===== src/rtl/tdc_hw_stats.sv =====
// -----------------------------------------------------------------------------
// tdc_hw_stats
// Window statistics engine for TDC Hamming-weight samples. A start request
// discards FLUSH pipeline-flush cycles, then accumulates exactly 2^SAMPLE_LOG2
// valid samples. It presents the sum, mean, min and max behind a
// valid/ready handshake.
//
// Optional feature macro: TDC_HW_STATS_MINMAX_EN
//   defined   : min/max trackers are built
//   undefined : o_min_hw / o_max_hw are tied to 0
//
// Ports
//   i_clk            capture clock
//   i_rst            asynchronous active-high reset
//   i_en             global enable; when low, the FSM and all counters hold
//   i_start          single-cycle window request, honoured only in IDLE
//   i_hw             Hamming weight sample (HW_W bits)
//   i_hw_valid       i_hw is a valid sample this cycle
//   o_busy           window in progress (FLUSH or ACCUM)
//   o_result_valid   statistics available (HOLD)
//   i_result_ready   consumer accepts the result
//   o_sum            exact window sum (HW_W+SAMPLE_LOG2 bits)
//   o_mean           o_sum >> SAMPLE_LOG2, combinational from registered sum
//   o_min_hw         smallest sample in the window
//   o_max_hw         largest sample in the window
// -----------------------------------------------------------------------------
module tdc_hw_stats #(
  parameter int unsigned N           = 64,
  parameter int unsigned SAMPLE_LOG2 = 8,
  parameter int unsigned FLUSH       = 3
) (
  input  logic                            i_clk,
  input  logic                            i_rst,
  input  logic                            i_en,
  input  logic                            i_start,
  input  logic [$clog2(N):0]              i_hw,
  input  logic                            i_hw_valid,
  output logic                            o_busy,
  output logic                            o_result_valid,
  input  logic                            i_result_ready,
  output logic [$clog2(N)+SAMPLE_LOG2:0]  o_sum,
  output logic [$clog2(N):0]              o_mean,
  output logic [$clog2(N):0]              o_min_hw,
  output logic [$clog2(N):0]              o_max_hw
);

  localparam int unsigned HW_W   = $clog2(N) + 1;
  localparam int unsigned SUM_W  = HW_W + SAMPLE_LOG2;
  localparam int unsigned CNT_W  = SAMPLE_LOG2;
  localparam int unsigned FCNT_W = 4;

  // Window is full when the sample counter is all ones at the accepting edge.
  localparam logic [CNT_W-1:0]  CNT_LAST  = '1;
  // Unused when FLUSH is 0 (IDLE goes straight to ACCUM).
  localparam logic [FCNT_W-1:0] FCNT_LAST = FCNT_W'(FLUSH - 1);

  typedef enum logic [1:0] {
    S_IDLE  = 2'd0,
    S_FLUSH = 2'd1,
    S_ACCUM = 2'd2,
    S_HOLD  = 2'd3
  } state_t;

  state_t              r_state;
  state_t              w_next;
  logic [SUM_W-1:0]    r_sum;
  logic [CNT_W-1:0]    r_cnt;
  logic [FCNT_W-1:0]   r_fcnt;

  logic w_start_ok;
  logic w_accept;
  logic w_last;
  logic w_flush_done;
  logic w_handshake;

  assign w_start_ok   = i_en && (r_state == S_IDLE) && i_start;
  assign w_accept     = i_en && (r_state == S_ACCUM) && i_hw_valid;
  assign w_last       = w_accept && (r_cnt == CNT_LAST);
  assign w_flush_done = i_en && (r_state == S_FLUSH) && (r_fcnt == FCNT_LAST);
  assign w_handshake  = i_en && (r_state == S_HOLD) && i_result_ready;

  // State register
  always_ff @(posedge i_clk or posedge i_rst) begin
    if (i_rst) r_state <= S_IDLE;
    else       r_state <= w_next;
  end

  // Next-state logic; every transition term already carries i_en
  always_comb begin
    w_next = r_state;
    case (r_state)
      S_IDLE:  if (w_start_ok)   w_next = (FLUSH == 0) ? S_ACCUM : S_FLUSH;
      S_FLUSH: if (w_flush_done) w_next = S_ACCUM;
      S_ACCUM: if (w_last)       w_next = S_HOLD;
      S_HOLD:  if (w_handshake)  w_next = S_IDLE;
      default:                   w_next = S_IDLE;
    endcase
  end

  // Moore output decode of the registered state
  always_comb begin
    o_busy         = 1'b0;
    o_result_valid = 1'b0;
    case (r_state)
      S_FLUSH, S_ACCUM: o_busy         = 1'b1;
      S_HOLD:           o_result_valid = 1'b1;
      default:          ;
    endcase
  end

  // Flush counter, sample counter and accumulator; the accumulator is the sum output
  always_ff @(posedge i_clk or posedge i_rst) begin
    if (i_rst) begin
      r_sum  <= '0;
      r_cnt  <= '0;
      r_fcnt <= '0;
    end else if (w_start_ok) begin
      r_sum  <= '0;
      r_cnt  <= '0;
      r_fcnt <= '0;
    end else if (i_en) begin
      if (r_state == S_FLUSH) r_fcnt <= r_fcnt + FCNT_W'(1);
      if (w_accept) begin
        r_sum <= r_sum + SUM_W'(i_hw);
        r_cnt <= r_cnt + CNT_W'(1);
      end
    end
  end

  assign o_sum  = r_sum;
  assign o_mean = HW_W'(r_sum >> SAMPLE_LOG2);

`ifdef TDC_HW_STATS_MINMAX_EN
  logic [HW_W-1:0] r_min;
  logic [HW_W-1:0] r_max;

  // Min starts at all ones and max at zero so the first sample wins both
  always_ff @(posedge i_clk or posedge i_rst) begin
    if (i_rst) begin
      r_min <= '0;
      r_max <= '0;
    end else if (w_start_ok) begin
      r_min <= '1;
      r_max <= '0;
    end else if (w_accept) begin
      if (i_hw < r_min) r_min <= i_hw;
      if (i_hw > r_max) r_max <= i_hw;
    end
  end

  assign o_min_hw = r_min;
  assign o_max_hw = r_max;
`else
  assign o_min_hw = '0;
  assign o_max_hw = '0;
`endif

endmodule


===== config.mk =====
export PLATFORM = ihp-sg13g2
export DESIGN_NAME = tdc_hw_stats
export DESIGN_NICKNAME = d
export VERILOG_FILES = /design/src/rtl/tdc_hw_stats.sv
export SDC_FILE = /design/constraint.sdc
export NUM_CORES = 1
export LEC_CHECK = 0
export ABC_AREA = 1
export BUFFER_PORTS_ARGS = -buffer_cell sg13g2_buf_1
export CAP_MARGIN = 20
export CORE_MARGIN = 35
export CORE_UTILIZATION = 44
export DETAILED_ROUTE_END_ITERATION = 10
export GPL_TIMING_DRIVEN = 0
export MAX_ROUTING_LAYER = Metal4
export PLACE_DENSITY = 0.76
export SLEW_MARGIN = 40
export SYNTH_ARGS = -nofsm -noshare
export SYNTH_HDL_FRONTEND = slang
export SYNTH_SLANG_ARGS = --single-unit
export TNS_END_PERCENT = 30

===== constraint.sdc =====
create_clock -name i_clk -period 3.2 [get_ports i_clk]
set_clock_uncertainty 0.05 [all_clocks]
set_input_delay 0.16 -clock i_clk [delete_from_list [all_inputs] [get_ports i_clk]]
set_output_delay 0.16 -clock i_clk [all_outputs]
set_load 0.01 [all_outputs]

===== ihp-sg13g2_excerpts/config.mk =====
# Some lines of ihp-sg13g2/config.mk
# The design's config.mk overrides what is set with ?=.
export DONT_USE_CELLS += \
sg13g2_lgcp_1 \
sg13g2_sighold \
sg13g2_slgcp_1 \
sg13g2_dfrbp_2
export MIN_ROUTING_LAYER    ?= Metal2
export MAX_ROUTING_LAYER    ?= Metal5

===== ihp-sg13g2_excerpts/tech.lef =====
# Some lines of ihp-sg13g2/lef/sg13g2_tech.lef
LAYER Metal2
  TYPE ROUTING ;
  DIRECTION VERTICAL ;
  PITCH 0.48 ;
  WIDTH 0.20 ;
END Metal2
LAYER Metal3
  TYPE ROUTING ;
  DIRECTION HORIZONTAL ;
  PITCH 0.42 ;
  WIDTH 0.20 ;
END Metal3
LAYER Metal4
  TYPE ROUTING ;
  DIRECTION VERTICAL ;
  PITCH 0.48 ;
  WIDTH 0.20 ;
END Metal4
LAYER Metal5
  TYPE ROUTING ;
  DIRECTION HORIZONTAL ;
  PITCH 0.42 ;
  WIDTH 0.20 ;
END Metal5
# Some lines of ihp-sg13g2/lef/sg13g2_stdcell.lef
SITE CoreSite
  CLASS CORE ;
  SIZE 0.48 BY 3.78 ;
END CoreSite

===== ihp-sg13g2_excerpts/setRC.tcl =====
# Some lines of ihp-sg13g2/setRC.tcl
# kohm/um and pF/um, for estimates until the routed wires are extracted.
set_layer_rc -layer Metal2 -resistance 2.53519E-03 -capacitance 1.69121E-04
set_layer_rc -layer Metal3 -resistance 1.54329E-03 -capacitance 1.82832E-04
set_layer_rc -layer Metal4 -resistance 6.31424E-04 -capacitance 1.66454E-04
set_layer_rc -layer Metal5 -resistance 6.84051E-04 -capacitance 8.57431E-05
set_wire_rc -signal -resistance 2.07259E-03 -capacitance 1.73072E-04
set_wire_rc -clock -resistance 2.48603E-03 -capacitance 1.44812E-04

===== ihp-sg13g2_excerpts/cells.lib =====
/* An excerpt, not the whole library; the values are those that the flow read. It holds, for a
   selection of cell families, the type with the most total area after synthesis (run 1). It also
   covers part of the worst setup path after layout (run 1). Some of that path's arcs have their
   delay table, with only the index points near the path's slews and loads. The other tables are
   samples, cut to their first index points. Other cells, attributes and tables are omitted. */
/* ihp-sg13g2/lib/sg13g2_stdcell_typ_1p20V_25C.lib */
library (sg13g2_stdcell_typ_1p20V_25C) {
  delay_model : table_lookup;
  capacitive_load_unit (1,pf);
  leakage_power_unit : "1pW";
  time_unit : "1ns";
  voltage_unit : "1V";
  input_threshold_pct_fall : 50;
  input_threshold_pct_rise : 50;
  nom_temperature : 25;
  nom_voltage : 1.2;
  output_threshold_pct_fall : 50;
  output_threshold_pct_rise : 50;
  slew_lower_threshold_pct_fall : 20;
  slew_lower_threshold_pct_rise : 20;
  slew_upper_threshold_pct_fall : 80;
  slew_upper_threshold_pct_rise : 80;
  operating_conditions (sg13g2_stdcell_typ_1p20V_25C) {
    process : 1;
    temperature : 25;
    voltage : 1.2;
  }
  power_lut_template (POWER_7x7ds1) {
    variable_1 : input_transition_time;
    variable_2 : total_output_net_capacitance;
  }
  lu_table_template (TIMING_DELAY_7x7ds1) {
    variable_1 : input_net_transition;
    variable_2 : total_output_net_capacitance;
  }
  power_lut_template (passive_POWER_7x1ds1) {
    variable_1 : input_transition_time;
  }
  cell (sg13g2_buf_1) {
    area : 7.2576;
    cell_leakage_power : 110.317;
    pin (X) {
      direction : "output";
      function : "A";
    }
    pin (A) {
      direction : "input";
      capacitance : 0.00226339;
    }
  }
  cell (sg13g2_dfrbpq_1) {
    area : 48.9888;
    cell_leakage_power : 510.516;
    pin (Q) {
      direction : "output";
      function : "IQ";
      timing () {
        related_pin : "CLK";
        timing_sense : non_unate;
        timing_type : rising_edge;
        cell_rise (TIMING_DELAY_7x7ds1) {
          index_1 ("0.0186, 0.0966");
          index_2 ("0.001, 0.0234");
          values ( \
            "0.156312, 0.221556", \
            "0.193883, 0.259702" \
          );
        }
      }
    }
    pin (CLK) {
      direction : "input";
      capacitance : 0.00276968;
      internal_power () {
        rise_power (passive_POWER_7x1ds1) {
          index_1 ("0.0186, 0.0966, 0.174");
          values ( \
            "0.0110468, 0.0106605, 0.0106869" \
          );
        }
      }
    }
    pin (D) {
      direction : "input";
      capacitance : 0.00141962;
    }
    pin (RESET_B) {
      direction : "input";
      capacitance : 0.00508666;
    }
    ff (IQ,IQN) {
      clear : "RESET_B'";
      clocked_on : "CLK";
      next_state : "D";
    }
  }
  cell (sg13g2_inv_2) {
    area : 7.2576;
    pin (Y) {
      direction : "output";
      function : "!(A)";
      timing () {
        related_pin : "A";
        timing_sense : negative_unate;
        timing_type : combinational;
        cell_fall (TIMING_DELAY_7x7ds1) {
          index_1 ("0.0186, 0.0966");
          index_2 ("0.001, 0.0468");
          values ( \
            "0.0173028, 0.0716669", \
            "0.0342181, 0.117249" \
          );
        }
      }
    }
    pin (A) {
      direction : "input";
      capacitance : 0.00567488;
    }
  }
  cell (sg13g2_nand2_1) {
    area : 7.2576;
    cell_leakage_power : 81.2456;
    pin (Y) {
      direction : "output";
      function : "!(A*B)";
      internal_power () {
        related_pin : "B";
        rise_power (POWER_7x7ds1) {
          index_1 ("0.0186, 0.0966");
          index_2 ("0.001, 0.0234, 0.039");
          values ( \
            "0.00191815, 0.00206323, 0.00203896", \
            "0.00176814, 0.00192937, 0.00193448" \
          );
        }
      }
    }
    pin (A) {
      direction : "input";
      capacitance : 0.00288593;
    }
    pin (B) {
      direction : "input";
      capacitance : 0.00297812;
    }
  }
  cell (sg13g2_nand2_2) {
    area : 10.8864;
    pin (Y) {
      direction : "output";
      function : "!(A*B)";
      timing () {
        related_pin : "A";
        timing_sense : negative_unate;
        timing_type : combinational;
        cell_fall (TIMING_DELAY_7x7ds1) {
          index_1 ("0.0966, 0.174, 0.3294");
          index_2 ("0.001, 0.0468");
          values ( \
            "0.0486642, 0.169885", \
            "0.0604594, 0.205843", \
            "0.0763355, 0.262417" \
          );
        }
      }
    }
    pin (A) {
      direction : "input";
      capacitance : 0.00559162;
    }
    pin (B) {
      direction : "input";
      capacitance : 0.00571313;
    }
  }
  cell (sg13g2_nor4_2) {
    area : 21.7728;
    pin (Y) {
      direction : "output";
      function : "!(A+B+C+D)";
      timing () {
        related_pin : "D";
        timing_sense : negative_unate;
        timing_type : combinational;
        cell_rise (TIMING_DELAY_7x7ds1) {
          index_1 ("0.0966, 0.174, 0.3294");
          index_2 ("0.001, 0.0468, 0.078");
          values ( \
            "0.0865372, 0.365531, 0.550956", \
            "0.10441, 0.392836, 0.578081", \
            "0.129409, 0.45039, 0.636735" \
          );
        }
      }
    }
    pin (A) {
      direction : "input";
      capacitance : 0.00575888;
    }
    pin (B) {
      direction : "input";
      capacitance : 0.00571716;
    }
    pin (C) {
      direction : "input";
      capacitance : 0.00567206;
    }
    pin (D) {
      direction : "input";
      capacitance : 0.00553397;
    }
  }
}

* Use of the excerpt's cells after synthesis (run 1)
** Instances and area
- dfrbpq_1 :: count 29, area of all instances 1420.7 um^2
- nand2_1 :: count 30, area of all instances 217.7 um^2
- buf_1 :: count 23, area of all instances 166.9 um^2
- nand2_2 :: count 5, area of all instances 54.4 um^2
- nor4_2 :: count 1, area of all instances 21.8 um^2
- inv_2 :: count 2, area of all instances 14.5 um^2
- other types (22) :: count 126, area of all instances 1081.4 um^2
- all cells :: count 216, area of all instances 2977.4 um^2

* Slew, load and delay along the final worst setup path (run 1)
Loads are pin plus wire capacitance. Wire resistance can move a delay away from a plain table lookup.
** Start of the path
- Path kind :: register to register
- Launch clock arrival :: 0.2160 ns
** Arcs
- dfrbpq_1 :: timing arc CLK -> Q, edges rise -> rise, input wire delay 0.0000 ns, input transition 0.0369 ns, load 0.0146 pF, cell delay 0.2047 ns, output arrival 0.4206 ns
- inv_2 :: timing arc A -> Y, edges rise -> fall, input wire delay 0.0001 ns, input transition 0.0675 ns, load 0.0182 pF, cell delay 0.0549 ns, output arrival 0.4756 ns
- nor2_2 :: timing arc B -> Y, edges fall -> rise, input wire delay 0.0001 ns, input transition 0.0414 ns, load 0.0108 pF, cell delay 0.0685 ns, output arrival 0.5443 ns
- nand3_1 :: timing arc A -> Y, edges rise -> fall, input wire delay 0.0001 ns, input transition 0.0641 ns, load 0.0156 pF, cell delay 0.1515 ns, output arrival 0.6958 ns
- inv_2 :: timing arc A -> Y, edges fall -> rise, input wire delay 0.0002 ns, input transition 0.1503 ns, load 0.0118 pF, cell delay 0.0650 ns, output arrival 0.7610 ns
- buf_1 :: timing arc A -> X, edges rise -> rise, input wire delay 0.0001 ns, input transition 0.0514 ns, load 0.0424 pF, cell delay 0.1823 ns, output arrival 0.9434 ns
- nor2_1 :: timing arc B -> Y, edges rise -> fall, input wire delay 0.0003 ns, input transition 0.1775 ns, load 0.0412 pF, cell delay 0.2045 ns, output arrival 1.1482 ns
- nor4_2 :: timing arc D -> Y, edges fall -> rise, input wire delay 0.0010 ns, input transition 0.1548 ns, load 0.0041 pF, cell delay 0.1195 ns, output arrival 1.2688 ns
- nand3_1 :: timing arc C -> Y, edges rise -> fall, input wire delay 0.0000 ns, input transition 0.1126 ns, load 0.0169 pF, cell delay 0.1878 ns, output arrival 1.4566 ns
- nor3_2 :: timing arc C -> Y, edges fall -> rise, input wire delay 0.0002 ns, input transition 0.1622 ns, load 0.0180 pF, cell delay 0.1660 ns, output arrival 1.6228 ns
- nand2_2 :: timing arc A -> Y, edges rise -> fall, input wire delay 0.0002 ns, input transition 0.1580 ns, load 0.0096 pF, cell delay 0.0843 ns, output arrival 1.7073 ns
- nand2b_2 :: timing arc B -> Y, edges fall -> rise, input wire delay 0.0000 ns, input transition 0.0614 ns, load 0.0039 pF, cell delay 0.0353 ns, output arrival 1.7427 ns
- nor2b_2 :: timing arc B_N -> Y, edges rise -> rise, input wire delay 0.0000 ns, input transition 0.0276 ns, load 0.0030 pF, cell delay 0.0887 ns, output arrival 1.8314 ns
** At the end point
- Data arrival time :: 1.8314 ns
- Required time :: 3.2504 ns
- Slack :: 1.4190 ns

==> results summary, run 1 <==
The wire length of the first global-routing pass is between 9 and 10 mm. The final wirelength came out at just over 6 mm. The detailed-placement wirelength estimate came out at 5.204 mm. The via count of the first global-routing pass is 1498. The total of endpoints with negative setup slack in the final report is 0. The initial antenna violation count was 0. The switching share of power is about a quarter. With fillers left out, the area of the finished cells amounts to 3545 um^2. The gate count of the mapped netlist is 216. The capturing element type of the critical path is a flip-flop. The cell sitting at the root of the clock tree is a sg13g2_buf_4. The setup path with the least slack is of type reg -> reg. Clock tree synthesis found a total of 29 sinks. The well-tap cell count came out at 0. Dividing the final minimum period by the clock period gives 55.66%.

The reported max-cap violation count is 0. The worst setup path is launched from a flip-flop. Summed over all nets, the switching power comes to 299.9 uW.

The sequential group share of total power is 58.2%. The first routing iteration left 111 violations. Entering global routing, the biggest net connects 9 pins. The average cell area after synthesis came out at between 10 and 15 um^2. The sequential cell area fraction in the yosys report is 47.71%. The diode insertion count for antenna repair came out at 0.

The fraction of final layout cells with drive strength greater than 1 came out at 7.692%. TritonCTS built the clock tree. The routed wirelength normalized by instance count came out at between 20 and 25 um. IR analysis of the VDD net gives a maximum drop of 1604 uV. The post-CTS clock slew at the launch and capture registers of the worst setup and hold paths came out at around 40 ps.

The largest single stage delay on the critical path is approximately 200 ps. The number of nets in the layout came out at 298. The cell internal power dissipation is 830.3 uW. The maximum fanout count along the critical path came out at 8.

The number of max-fanout violations in the final report is 0. The synthesized netlist occupies a cell area of 2977 um^2. The slowest stage of the critical path is the sg13g2_dfrbpq_1 cell. The number of placed I/O pins is 51. The CTS buffer count came out at 9. The detailed-route vias per instance is 5.073. Detailed routing inserted a total of 1451 vias.

The count of hold buffers inserted by post-cts repair came out at 0. The relative area change from synthesis to final layout came out at 19.07%. The final instance count without filler cells is 286. The vertical die dimension came out at 152.3 um. The ratio of total power to cell area is 318.8 nW/um^2. The total count of hold-check failures in the final report is 0. The placement row count is 21. The accumulated negative setup slack came out at 0 ps. The data arrival time of the worst path is about 1800 ps. The placed cell area came out at 3398 um^2. The number of placed instances, taps included is 274. The number of gates resized after CTS came out at 0. The count of buffers added by post-CTS timing repair for setup is 0. The flow ran to the end, and the final reports show no timing, DRC or antenna violations. The area of the core is 6516 um^2. The routability congestion estimate from global placement is between 0.6 and 0.7. The total global-route track usage is 5.181%.

The sum of overflow across all layers after global routing is 0. The post-placement worst setup slack came out at 1407 ps. For this run, the number of Yosys warnings is 1.

The minimum setup slack in the final design is ~1400 ps. In this run the horizontal extent of the chip is 152.3 um. The count of buffers added on input and output ports is 36. The classification of the worst-slack hold path is in -> reg.

The leakage power is 196.3 nW. The share of total power dissipated in the clock network is 17.0%. At the pin with the least slew margin, the transition time is around 360 ps.

In the routed design, unresolved DRC markers number 0. The fmax is 561.5 MHz. The final count of pins violating max slew came out at 0.

The later-pin clock latency in the skew report came out at 220 ps. The final antenna-violating net count is 0. The completed layout was analyzed and its total power is between 1 and 1.5 mW. The number of buffers on the longest clock path came out at 2.

The register bit total from synthesis is 29. The fraction of power consumed by combinational cells is roughly a quarter. Once the floorplan was initialized, standard cells occupied 45.70% of the core. The number of distinct library cell variants in the gate-level netlist after synthesis came out at 28. Data on the critical path is required at its endpoint by 3250 ps. Setup repair after global routing left no endpoint under its margin. The floorplan die area came out at 23180 um^2.

The critical path goes through inv_2 > nor2_2 > nand3_1 > inv_2 > buf_1 > nor2_1 > nor4_2 > nand3_1 > nor3_2 > nand2_2 > nand2b_2 > nor2b_2. The H-tree level count came out at 3. The post-layout minimum cycle time came out at 1781 ps. The pre-antenna-repair detailed-routing pass consisted of 4 iterations. The worst slew margin relative to its limit came out at around 86%.
## stage by stage
step,hold slack (ps),utilization [%]
5_1_grt,92.80,54.41
2_1_floorplan,212.8,-
4_1_cts,92.63,54.41
3_5_place_dp,234.4,52.16
6_report,105.3,54.41
3_3_place_gp,228.9,51.16
## placed cells by master (no fill, tap or decap), types with 3 or more instances in the layout
cell	instances
sg13g2_buf_4	9
sg13g2_nor2b_1	3
sg13g2_and2_1	3
sg13g2_a21oi_1	12
sg13g2_xor2_1	3
sg13g2_nor2_1	23
sg13g2_tielo	14
sg13g2_nand2_2	5
sg13g2_nor3_1	14
sg13g2_nand3_1	7
sg13g2_nand2_1	30
sg13g2_buf_1	68
sg13g2_o21ai_1	17
sg13g2_dfrbpq_1	29
sg13g2_and3_1	3
sg13g2_inv_1	29
## registers in the layout (all words and copies together), names as in the netlist
signal,flops
o_sum,15
r_cnt,8
r_fcnt,4
r_state,2
## worst max-delay path, delay by kind of cell, from the launching register on
family,cells,cell delay (ps)
and+or+nand+nor,9,1110
buffers and inverters,3,290
DFF,1,200
## layer usage
metal | wire (um) | global-route usage, %
Metal5 | 0 | -
Metal4 | 66 | 0
Metal3 | 2856 | 6.322
Metal2 | 3284 | 8.919
## synthesized netlist by cell type
master,instances,area share (%)
sg13g2_xor2_1,3,1.5
sg13g2_o21ai_1,17,5.2
sg13g2_a21oi_1,12,3.7
sg13g2_tielo,1,0.24
sg13g2_and3_1,3,1.3
sg13g2_nor3_2,1,0.55
sg13g2_nor3_1,14,4.3
sg13g2_nor4_2,1,0.73
sg13g2_a221oi_1,1,0.49
sg13g2_buf_1,23,5.6
sg13g2_nand2b_1,1,0.30
sg13g2_dfrbpq_1,29,48
sg13g2_nor2b_1,3,0.91
sg13g2_nand3b_1,1,0.43
sg13g2_a21o_1,2,0.85
sg13g2_inv_1,26,4.8
sg13g2_nand3_1,7,2.1
sg13g2_nor2b_2,1,0.43
sg13g2_inv_2,2,0.49
sg13g2_nor2_1,23,5.6
sg13g2_nand2b_2,2,0.98
sg13g2_and2_1,3,0.91
sg13g2_nor2_2,1,0.37
sg13g2_or3_1,1,0.43
sg13g2_nand4_1,1,0.37
sg13g2_nor4_1,2,0.73
sg13g2_nand2_1,30,7.3
sg13g2_nand2_2,5,1.8
## cells by family after synthesis
kind of cell | share of synthesized area, %
xor gates and xnor gates | 1.463
and+or+nand+nor | 29.56
AOI/OAI and AO/OA | 10.18
DFF | 47.71
other | 0.2438
buffers and inverters | 10.85
## power groups by stage
stage	clock network, mW	registers (mW)	logic (mW)
6_report	0.192	0.658	0.280
5_1_grt	0.214	0.667	0.321
4_1_cts	0.198	0.660	0.286
3_5_place_dp	0	0.665	0.285
3_3_place_gp	0	0.663	0.271
2_1_floorplan	0	0.665	0.188
## final cells by class
cell class,count,area (um^2)
Timing Repair Buffer,45,326.6
Tie cell,14,101.6
Clock inverter,3,16.33
Sequential cell,29,1421
Buffer,23,166.9
Multi-Input combinational cell,135,1227
Inverter,28,156.0
Fill cell,392,2970
Clock buffer,9,130.6
## final timing paths
check                       endpoint  slack, ps  depth (start not counted)  startpoint
min in group asynchronous  r_fcnt[2]        380                          4       i_rst
max in group asynchronous   r_cnt[7]       2620                          4       i_rst
max                        o_sum[14]       1420                         12  r_state[1]
min                         o_sum[0]        110                          3     i_hw[0]
max reg2reg                o_sum[14]       1420                         12  r_state[1]
min reg2reg                 r_cnt[7]        240                          2    r_cnt[7]
Note: power is estimated with default switching activity, not from simulation.
==> inputs of run 2 (changes only) <==
ABC_AREA = 0   (was 1)
PLACE_DENSITY = 0.75   (was 0.76)
clock period = 1.66 ns   (was 3.2 ns; I/O delays follow)
==> results summary, run 2 <==
Result of the run: completed (unchanged). The average cell area after synthesis came out at 14.51 um^2 (was 13.78 um^2). Unrepaired setup endpoints after global routing: no (unchanged). Cell Chain, Critical Path: a22oi_1 > nor4_2 > or2_2 > a221oi_1 > buf_4 > buf_2 > nor3_2 > mux2_1 (was inv_2 > nor2_2 > nand3_1 > inv_2 > buf_1 > nor2_1 > nor4_2 > nand3_1 > nor3_2 > nand2_2 > nand2b_2 > nor2b_2). The post-CTS clock slew at the launch and capture registers of the worst setup and hold paths came to 40 ps (about the same). The post-placement worst setup slack is 102.6 ps (was 1407 ps).

The number of max-fanout violations in the final report came out at 0 (unchanged). The master cell of the clock root buffer is sg13g2_buf_4 (unchanged). Top cells by area, synth: sg13g2_dfrbpq_1 42%, sg13g2_o21ai_1 7.8%, sg13g2_buf_1 5.6% (was sg13g2_dfrbpq_1 48%, sg13g2_nand2_1 7.3%, sg13g2_buf_1 5.6%). The reported max-cap violation count came out at 0 (unchanged). The count of hold buffers inserted by post-cts repair is 0 (unchanged).

The source of the worst hold timing path is i_hw[0] (unchanged). The routability congestion estimate from global placement was 0.6607 (was 0.6403). The Yosys warning count came to 1 (unchanged).

The transition time at the pin with the least slew margin is 368.5 ps (was 357.8 ps). The gate count of the mapped netlist is 234 (was 216). The routing usage on Metal3 came out at 7.424% (was 6.322%).

The floorplan die area is 24910 um^2 (was 23180 um^2). The number of placed I/O pins is 51 (unchanged). The biggest cell delay along the critical path came to 230 ps (was 200 ps). The sequential cell area fraction in the yosys report came to 41.85% (was 47.71%). The floorplan die width is 157.8 um (was 152.3 um). The most common cell after layout, fill and taps aside is sg13g2_buf_1 (unchanged). The layer with the highest usage is Metal2 (unchanged).

The vertical die dimension is 157.8 um (was 152.3 um). The number of DRC markers after the initial detailed-route iteration is 92 (was 111). Most frequent cells in the layout: 71 x sg13g2_buf_1, 29 x sg13g2_o21ai_1, 29 x sg13g2_dfrbpq_1 (was 68 x sg13g2_buf_1, 30 x sg13g2_nand2_1, 29 x sg13g2_inv_1, 29 x sg13g2_dfrbpq_1, 23 x sg13g2_nor2_1). The later-pin clock latency in the skew report came out at 220 ps (about the same). The final count of pins violating max slew is 0 (unchanged). The leakage power is 215.6 nW (was 196.3 nW). The relative area change from synthesis to final layout came out at 17.26% (was 19.07%).

The post-layout minimum cycle time came out at 1505 ps (was 1781 ps). The total of endpoints with negative setup slack in the final report is 0 (unchanged). The cell area after synthesis is 3395 um^2 (was 2977 um^2). The startpoint of the most critical setup path is o_sum[1] (was r_state[1]). The maximum fanout count along the critical path was 8 (unchanged). The total global-route track usage is 5.700% (was 5.181%).

The maximum vdd drop is 4683 uV (was 1604 uV). The cell taking the most area after synthesis was sg13g2_dfrbpq_1 (unchanged). The CTS buffer count is 9 (unchanged).

The via count of the first global-routing pass was 1779 (was 1498). The fraction of final layout cells with drive strength greater than 1 came out at 6.863% (was 7.692%). The capturing element type of the critical path is a flip-flop (unchanged).

The critical path launch point type is a flip-flop (unchanged). The part of the cycle the worst path needs came out at 90.69% (was 55.66%). The final wirelength came out at 7.344 mm (was 6.207 mm). The classification of the worst-slack hold path is in -> reg (unchanged). The maximum number of pins on one net before global-route repair came to 9 (unchanged).

The fmax is 664.3 MHz (was 561.5 MHz). The H-tree level count came to 3 (unchanged). The number of nets in the layout is 318 (was 298). The data arrival time of the worst path came to 1560 ps (was 1830 ps). The remaining design rule violation count came to 0 (unchanged).

The critical path start-end classification was reg -> reg (unchanged). The critical path's slowest cell was sg13g2_nor4_2 (was sg13g2_dfrbpq_1). The CTS tree is built (unchanged). The initial antenna violation count is 0 (unchanged). The quantity of I/O buffers inserted on ports is 36 (unchanged). The Metal2 track demand over resource came out at 9.218% (was 8.919%). The overall power came out at 2.211 mW (was 1.130 mW). The ratio of total power to cell area is 555.5 nW/um^2 (was 318.8 nW/um^2). The detailed-route vias per instance came out at 5.556 (was 5.073). The placement row count is 22 (was 21). The routed wirelength normalized by instance count is 24.00 um (was 21.70 um). The number of distinct library cell variants in the gate-level netlist after synthesis came out at 33 (was 28).

The sum of overflow across all layers after global routing was 0 (unchanged). The flip-flop count of the largest register, all copies and words added came out at 15 (unchanged). The sequential standard cell area was 1421 um^2 (unchanged).

The source of the worst register-to-register timing path is o_sum[1] (was r_state[1]). The detailed-placement wirelength estimate came out at 5.905 mm (was 5.204 mm). The final antenna-violating net count was 0 (unchanged). The worst slew margin relative to its limit came out at 85.30% (was 85.73%). The area of the core came to 7265 um^2 (was 6516 um^2). The total count of hold-check failures in the final report is 0 (unchanged). The most used flip-flop cell after synthesis is sg13g2_dfrbpq_1 (unchanged).

Commonest cells post-synth: 29 x sg13g2_dfrbpq_1, 29 x sg13g2_o21ai_1, 26 x sg13g2_buf_1, 24 x sg13g2_nand2_1, 17 x sg13g2_nor2_1 (was 30 x sg13g2_nand2_1, 29 x sg13g2_dfrbpq_1, 26 x sg13g2_inv_1, 23 x sg13g2_buf_1, 23 x sg13g2_nor2_1). The minimum setup slack in the final design came out at 154.6 ps (was 1419 ps). The well-tap cell count is 0 (unchanged). The initial core utilization came out at 46.73% (was 45.70%). The wire length of the first global-routing pass came out at 11.33 mm (was 9.619 mm). The total iterations of the first detailed-routing run is 6 (was 4). The required arrival time at the worst endpoint came out at 1720 ps (was 3250 ps). The number of buffers on the longest clock path is 2 (unchanged). The count of filler cells inserted in the layout came out at 437 (was 392).

The diode insertion count for antenna repair came out at 0 (unchanged). The area share of the largest cell type after synthesis is 41.85% (was 47.71%). The register bit total from synthesis came out at 29 (unchanged). The total via count after detailed routing came to 1700 (was 1451). The number of clock sinks seen by CTS came out at 29 (unchanged). The accumulated negative setup slack is 0 ps (unchanged). The area of combinational cells with multiple inputs came out at 1664 um^2 (was 1227 um^2). The routing usage on Metal4 came out at 0% (unchanged).
-- run 2: cell families (layout without fill, tap and decap cells) --
logic type / after synthesis / count (layout) / share of synthesized area, %
simple gates: 94 / 94 / 26.19
buf+inv: 42 / 101 / 8.926
compound gates: 52 / 52 / 15.33
mux: 6 / 6 / 3.207
other cells: 1 / 14 / 0.2138
flops: 29 / 29 / 41.85
xor+xnor: 10 / 10 / 4.276
-- run 2: critical path, delay by kind of cell (launching register included) --
family	cells	cell delay, ps
AND/OR/NAND/NOR	3	500
flip-flops	1	220
multiplexers	1	180
AO/OA/AOI/OAI	2	220
buffers and inverters	2	230
-- run 2: through the flow --
stage	util, %	instances	area [um^2]	hold WS, ps
floorplan	-	247	3489	138.1
global placement	51.62	283	3750	224.4
detailed placement	52.62	293	3823	230.0
CTS	54.65	305	3970	6.802
global route	54.80	306	3981	7.559
finish	54.80	306	3981	14.24
-- run 2: what timing repair did --
action,CTS,global route
endpoints found under the setup margin,0,9
resized for setup,0,2
setup buffers,0,1
-- run 2: path summary, 6_finish.rpt --
check / to / slack, ps / depth (start not counted)
max in group asynchronous: r_fcnt[1] / 980 / 4
worst min-delay path: o_sum[0] / 10 / 3
worst max register to register: o_sum[10] / 150 / 8
min in group asynchronous: o_sum[13] / 250 / 3
worst max-delay path: o_sum[10] / 150 / 8
worst min register to register: r_cnt[7] / 240 / 2
-- run 2: cell type report --
| type | instances | area share, % |
|---|---|---|
| multi-input combinational | 162 | 41.80 |
| sequential | 29 | 35.69 |
| timing repair buffer | 47 | 8.660 |
| buffer | 28 | 5.697 |
| clock buffer | 9 | 3.282 |
| tie | 14 | 2.552 |
| inverter | 14 | 1.914 |
| clock inverter | 3 | 0.4102 |
-- run 2: metal layers --
metal   vias to the layer above  wire length, um
Metal2                      731             3507
Metal1                      934                -
Metal4                        0              155
Metal3                       35             3681
Metal5                        -                0
-- run 2: power breakdown --
part           internal [mW]  switching [mW]
registers               1.16           0.108
logic                  0.242           0.330
clock network          0.203           0.172
total                   1.60           0.610
==> inputs of run 3 (changes only) <==
ABC_CLOCK_PERIOD_IN_PS = 1600   (was not set)
clock period = 1.6 ns   (was 1.66 ns; I/O delays follow)
==> results summary, run 3 (synthesis gave the netlist of run 2 again) <==
Result of the run: completed (unchanged). The total count of hold-check failures in the final report came to 0 (unchanged). The fmax is 674.0 MHz (was 664.3 MHz).

The detailed-route vias per instance came to 5.601 (was 5.556). The worst slew margin relative to its limit came out at 84.78% (was 85.30%). The accumulated negative setup slack is 0 ps (unchanged).

The initial core utilization is 46.73% (unchanged). The data arrival time of the worst path came out at 1540 ps (was 1560 ps). The critical path start-end classification is reg -> reg (unchanged). The maximum fanout count along the critical path came out at 8 (unchanged). The CTS buffer count is 9 (unchanged). The part of the cycle the worst path needs is 92.73% (was 90.69%). The detailed-placement wirelength estimate came out at 5.905 mm (unchanged). The floorplan die area is 24910 um^2 (unchanged).

The flip-flop count of the largest register, all copies and words added came out at 15 (unchanged). The fraction of final layout cells with drive strength greater than 1 came out at 7.190% (was 6.863%). The well-tap cell count was 0 (unchanged).

The final wirelength is 7.280 mm (was 7.344 mm). The relative area change from synthesis to final layout is 17.32% (was 17.26%). The placement row count came out at 22 (unchanged). The leakage power came out at 215.6 nW (about the same). The total iterations of the first detailed-routing run came to 4 (was 6). The reported max-cap violation count was 0 (unchanged). The number of placed I/O pins is 51 (unchanged). The total global-route track usage is 5.700% (unchanged). The classification of the worst-slack hold path was in -> reg (unchanged).

Unrepaired setup endpoints after global routing: no (unchanged). The transition time at the pin with the least slew margin came out at 381.6 ps (was 368.5 ps). The number of clock sinks seen by CTS is 29 (unchanged).

The H-tree level count came out at 3 (unchanged). The initial antenna violation count came out at 0 (unchanged). The routed wirelength normalized by instance count is 23.79 um (was 24.00 um). The final count of pins violating max slew is 0 (unchanged). The master cell of the clock root buffer is sg13g2_buf_4 (unchanged). The capturing element type of the critical path is a flip-flop (unchanged).

The maximum vdd drop is 4849 uV (was 4683 uV). The sum of overflow across all layers after global routing is 0 (unchanged). The vertical die dimension came out at 157.8 um (unchanged). The count of filler cells inserted in the layout is 436 (was 437).

The count of hold buffers inserted by post-cts repair came out at 0 (unchanged). The routability congestion estimate from global placement was 0.6607 (unchanged). The remaining design rule violation count is 0 (unchanged). The total via count after detailed routing was 1714 (was 1700). The number of nets in the layout came to 318 (unchanged). The most common cell after layout, fill and taps aside is sg13g2_buf_1 (unchanged).

The post-CTS clock slew at the launch and capture registers of the worst setup and hold paths is 40 ps (about the same). The wire length of the first global-routing pass came to 11.33 mm (unchanged). The required arrival time at the worst endpoint is 1650 ps (was 1720 ps). The final antenna-violating net count came out at 0 (unchanged). The number of DRC markers after the initial detailed-route iteration is 84 (was 92). The diode insertion count for antenna repair came out at 0 (unchanged). Most frequent cells in the layout: 70 x sg13g2_buf_1, 29 x sg13g2_o21ai_1, 29 x sg13g2_dfrbpq_1 (was 71 x sg13g2_buf_1, 29 x sg13g2_o21ai_1, 29 x sg13g2_dfrbpq_1).

The later-pin clock latency in the skew report came out at 220 ps (about the same). The area of the core came to 7265 um^2 (unchanged). The total of endpoints with negative setup slack in the final report came out at 0 (unchanged). The CTS tree was built (unchanged). The post-route core utilization is 54.82% (was 54.80%). The quantity of I/O buffers inserted on ports came out at 36 (unchanged). The post-layout minimum cycle time was 1484 ps (was 1505 ps). The number of buffers on the longest clock path is 2 (unchanged). The critical path launch point type was a flip-flop (unchanged). The maximum number of pins on one net before global-route repair was 9 (unchanged). The ratio of total power to cell area came out at 575.7 nW/um^2 (was 555.5 nW/um^2). The floorplan die width is 157.8 um (unchanged). The via count of the first global-routing pass is 1779 (unchanged).

The number of max-fanout violations in the final report was 0 (unchanged).
## run 3: cell count changes in the layout (fill, tap and decap cells not counted)
cell,change
sg13g2_buf_1,-1
sg13g2_buf_2,+1
## run 3: per-stage QoR
step | cells | hold WS (ps) | instance area (um^2) | worst slack (ps) | total power [mW]
after floorplan | 247 | 135.1 | 3489 | 269.5 | 1.712
after global placement | 283 | 224.4 | 3750 | 140.1 | 1.882
after detailed placement | 293 | 230.0 | 3823 | 42.55 | 1.919
after CTS | 305 | 3.802 | 3970 | 23.51 | 2.309
after global routing | 306 | 4.559 | 3983 | 17.29 | 2.445
final | 306 | 16.70 | 3983 | 116.3 | 2.293
## run 3: timing repair
item | in CTS | in global routing
endpoints found under the setup margin | 0 | 12
gates resized for setup | 0 | 3
setup buffers | 0 | 1
hold endpoints to repair | 0 | 0
## run 3: final timing paths
path	from	to	slack, ps	cells after the start
max in group asynchronous	i_rst	r_fcnt[1]	920	4
max	o_sum[2]	o_sum[10]	120	8
min	i_hw[0]	o_sum[0]	20	3
min in group asynchronous	i_rst	o_sum[13]	260	3
max reg2reg	o_sum[2]	o_sum[10]	120	8
min reg2reg	r_cnt[7]	r_cnt[7]	240	2
## run 3: power breakdown
part / switching, mW / total (mW) / internal [mW]
Sequential: 0.113 / 1.31 / 1.20
Clock: 0.176 / 0.387 / 0.211
Combinational: 0.341 / 0.592 / 0.251
Total: 0.631 / 2.29 / 1.66
## run 3: per-layer routing
metal   vias to the layer above  routed length, um  share of wire, %  track usage (%)
Metal1                      935                  -                 -                -
Metal2                      743               3372                46            9.218
Metal3                       36               3671                50            7.424
Metal4                        0                237               3.3                0
Metal5                        -                  0                 0                -
## run 3: area by class of cell
cell class / count / area [um^2] / share of cell area, %
plain buffers: 28 / 226.8 / 5.695
repair buffers: 47 / 346.6 / 8.702
multi-input cells: 162 / 1664 / 41.78
clock buffers: 9 / 130.6 / 3.280
clock inverters: 3 / 16.33 / 0.4100
tie cells: 14 / 101.6 / 2.551
inverters: 14 / 76.20 / 1.913
flip-flops and latches: 29 / 1421 / 35.67
## run 3: worst max-delay path, cell delays in order, from the launching register on
cell             delay (ps)
sg13g2_dfrbpq_1         260
sg13g2_nor2_1            70
sg13g2_nor4_2           220
sg13g2_or2_2            170
sg13g2_a221oi_1         100
sg13g2_buf_4            110
sg13g2_buf_2            120
sg13g2_nor3_2           100
sg13g2_mux2_1           180
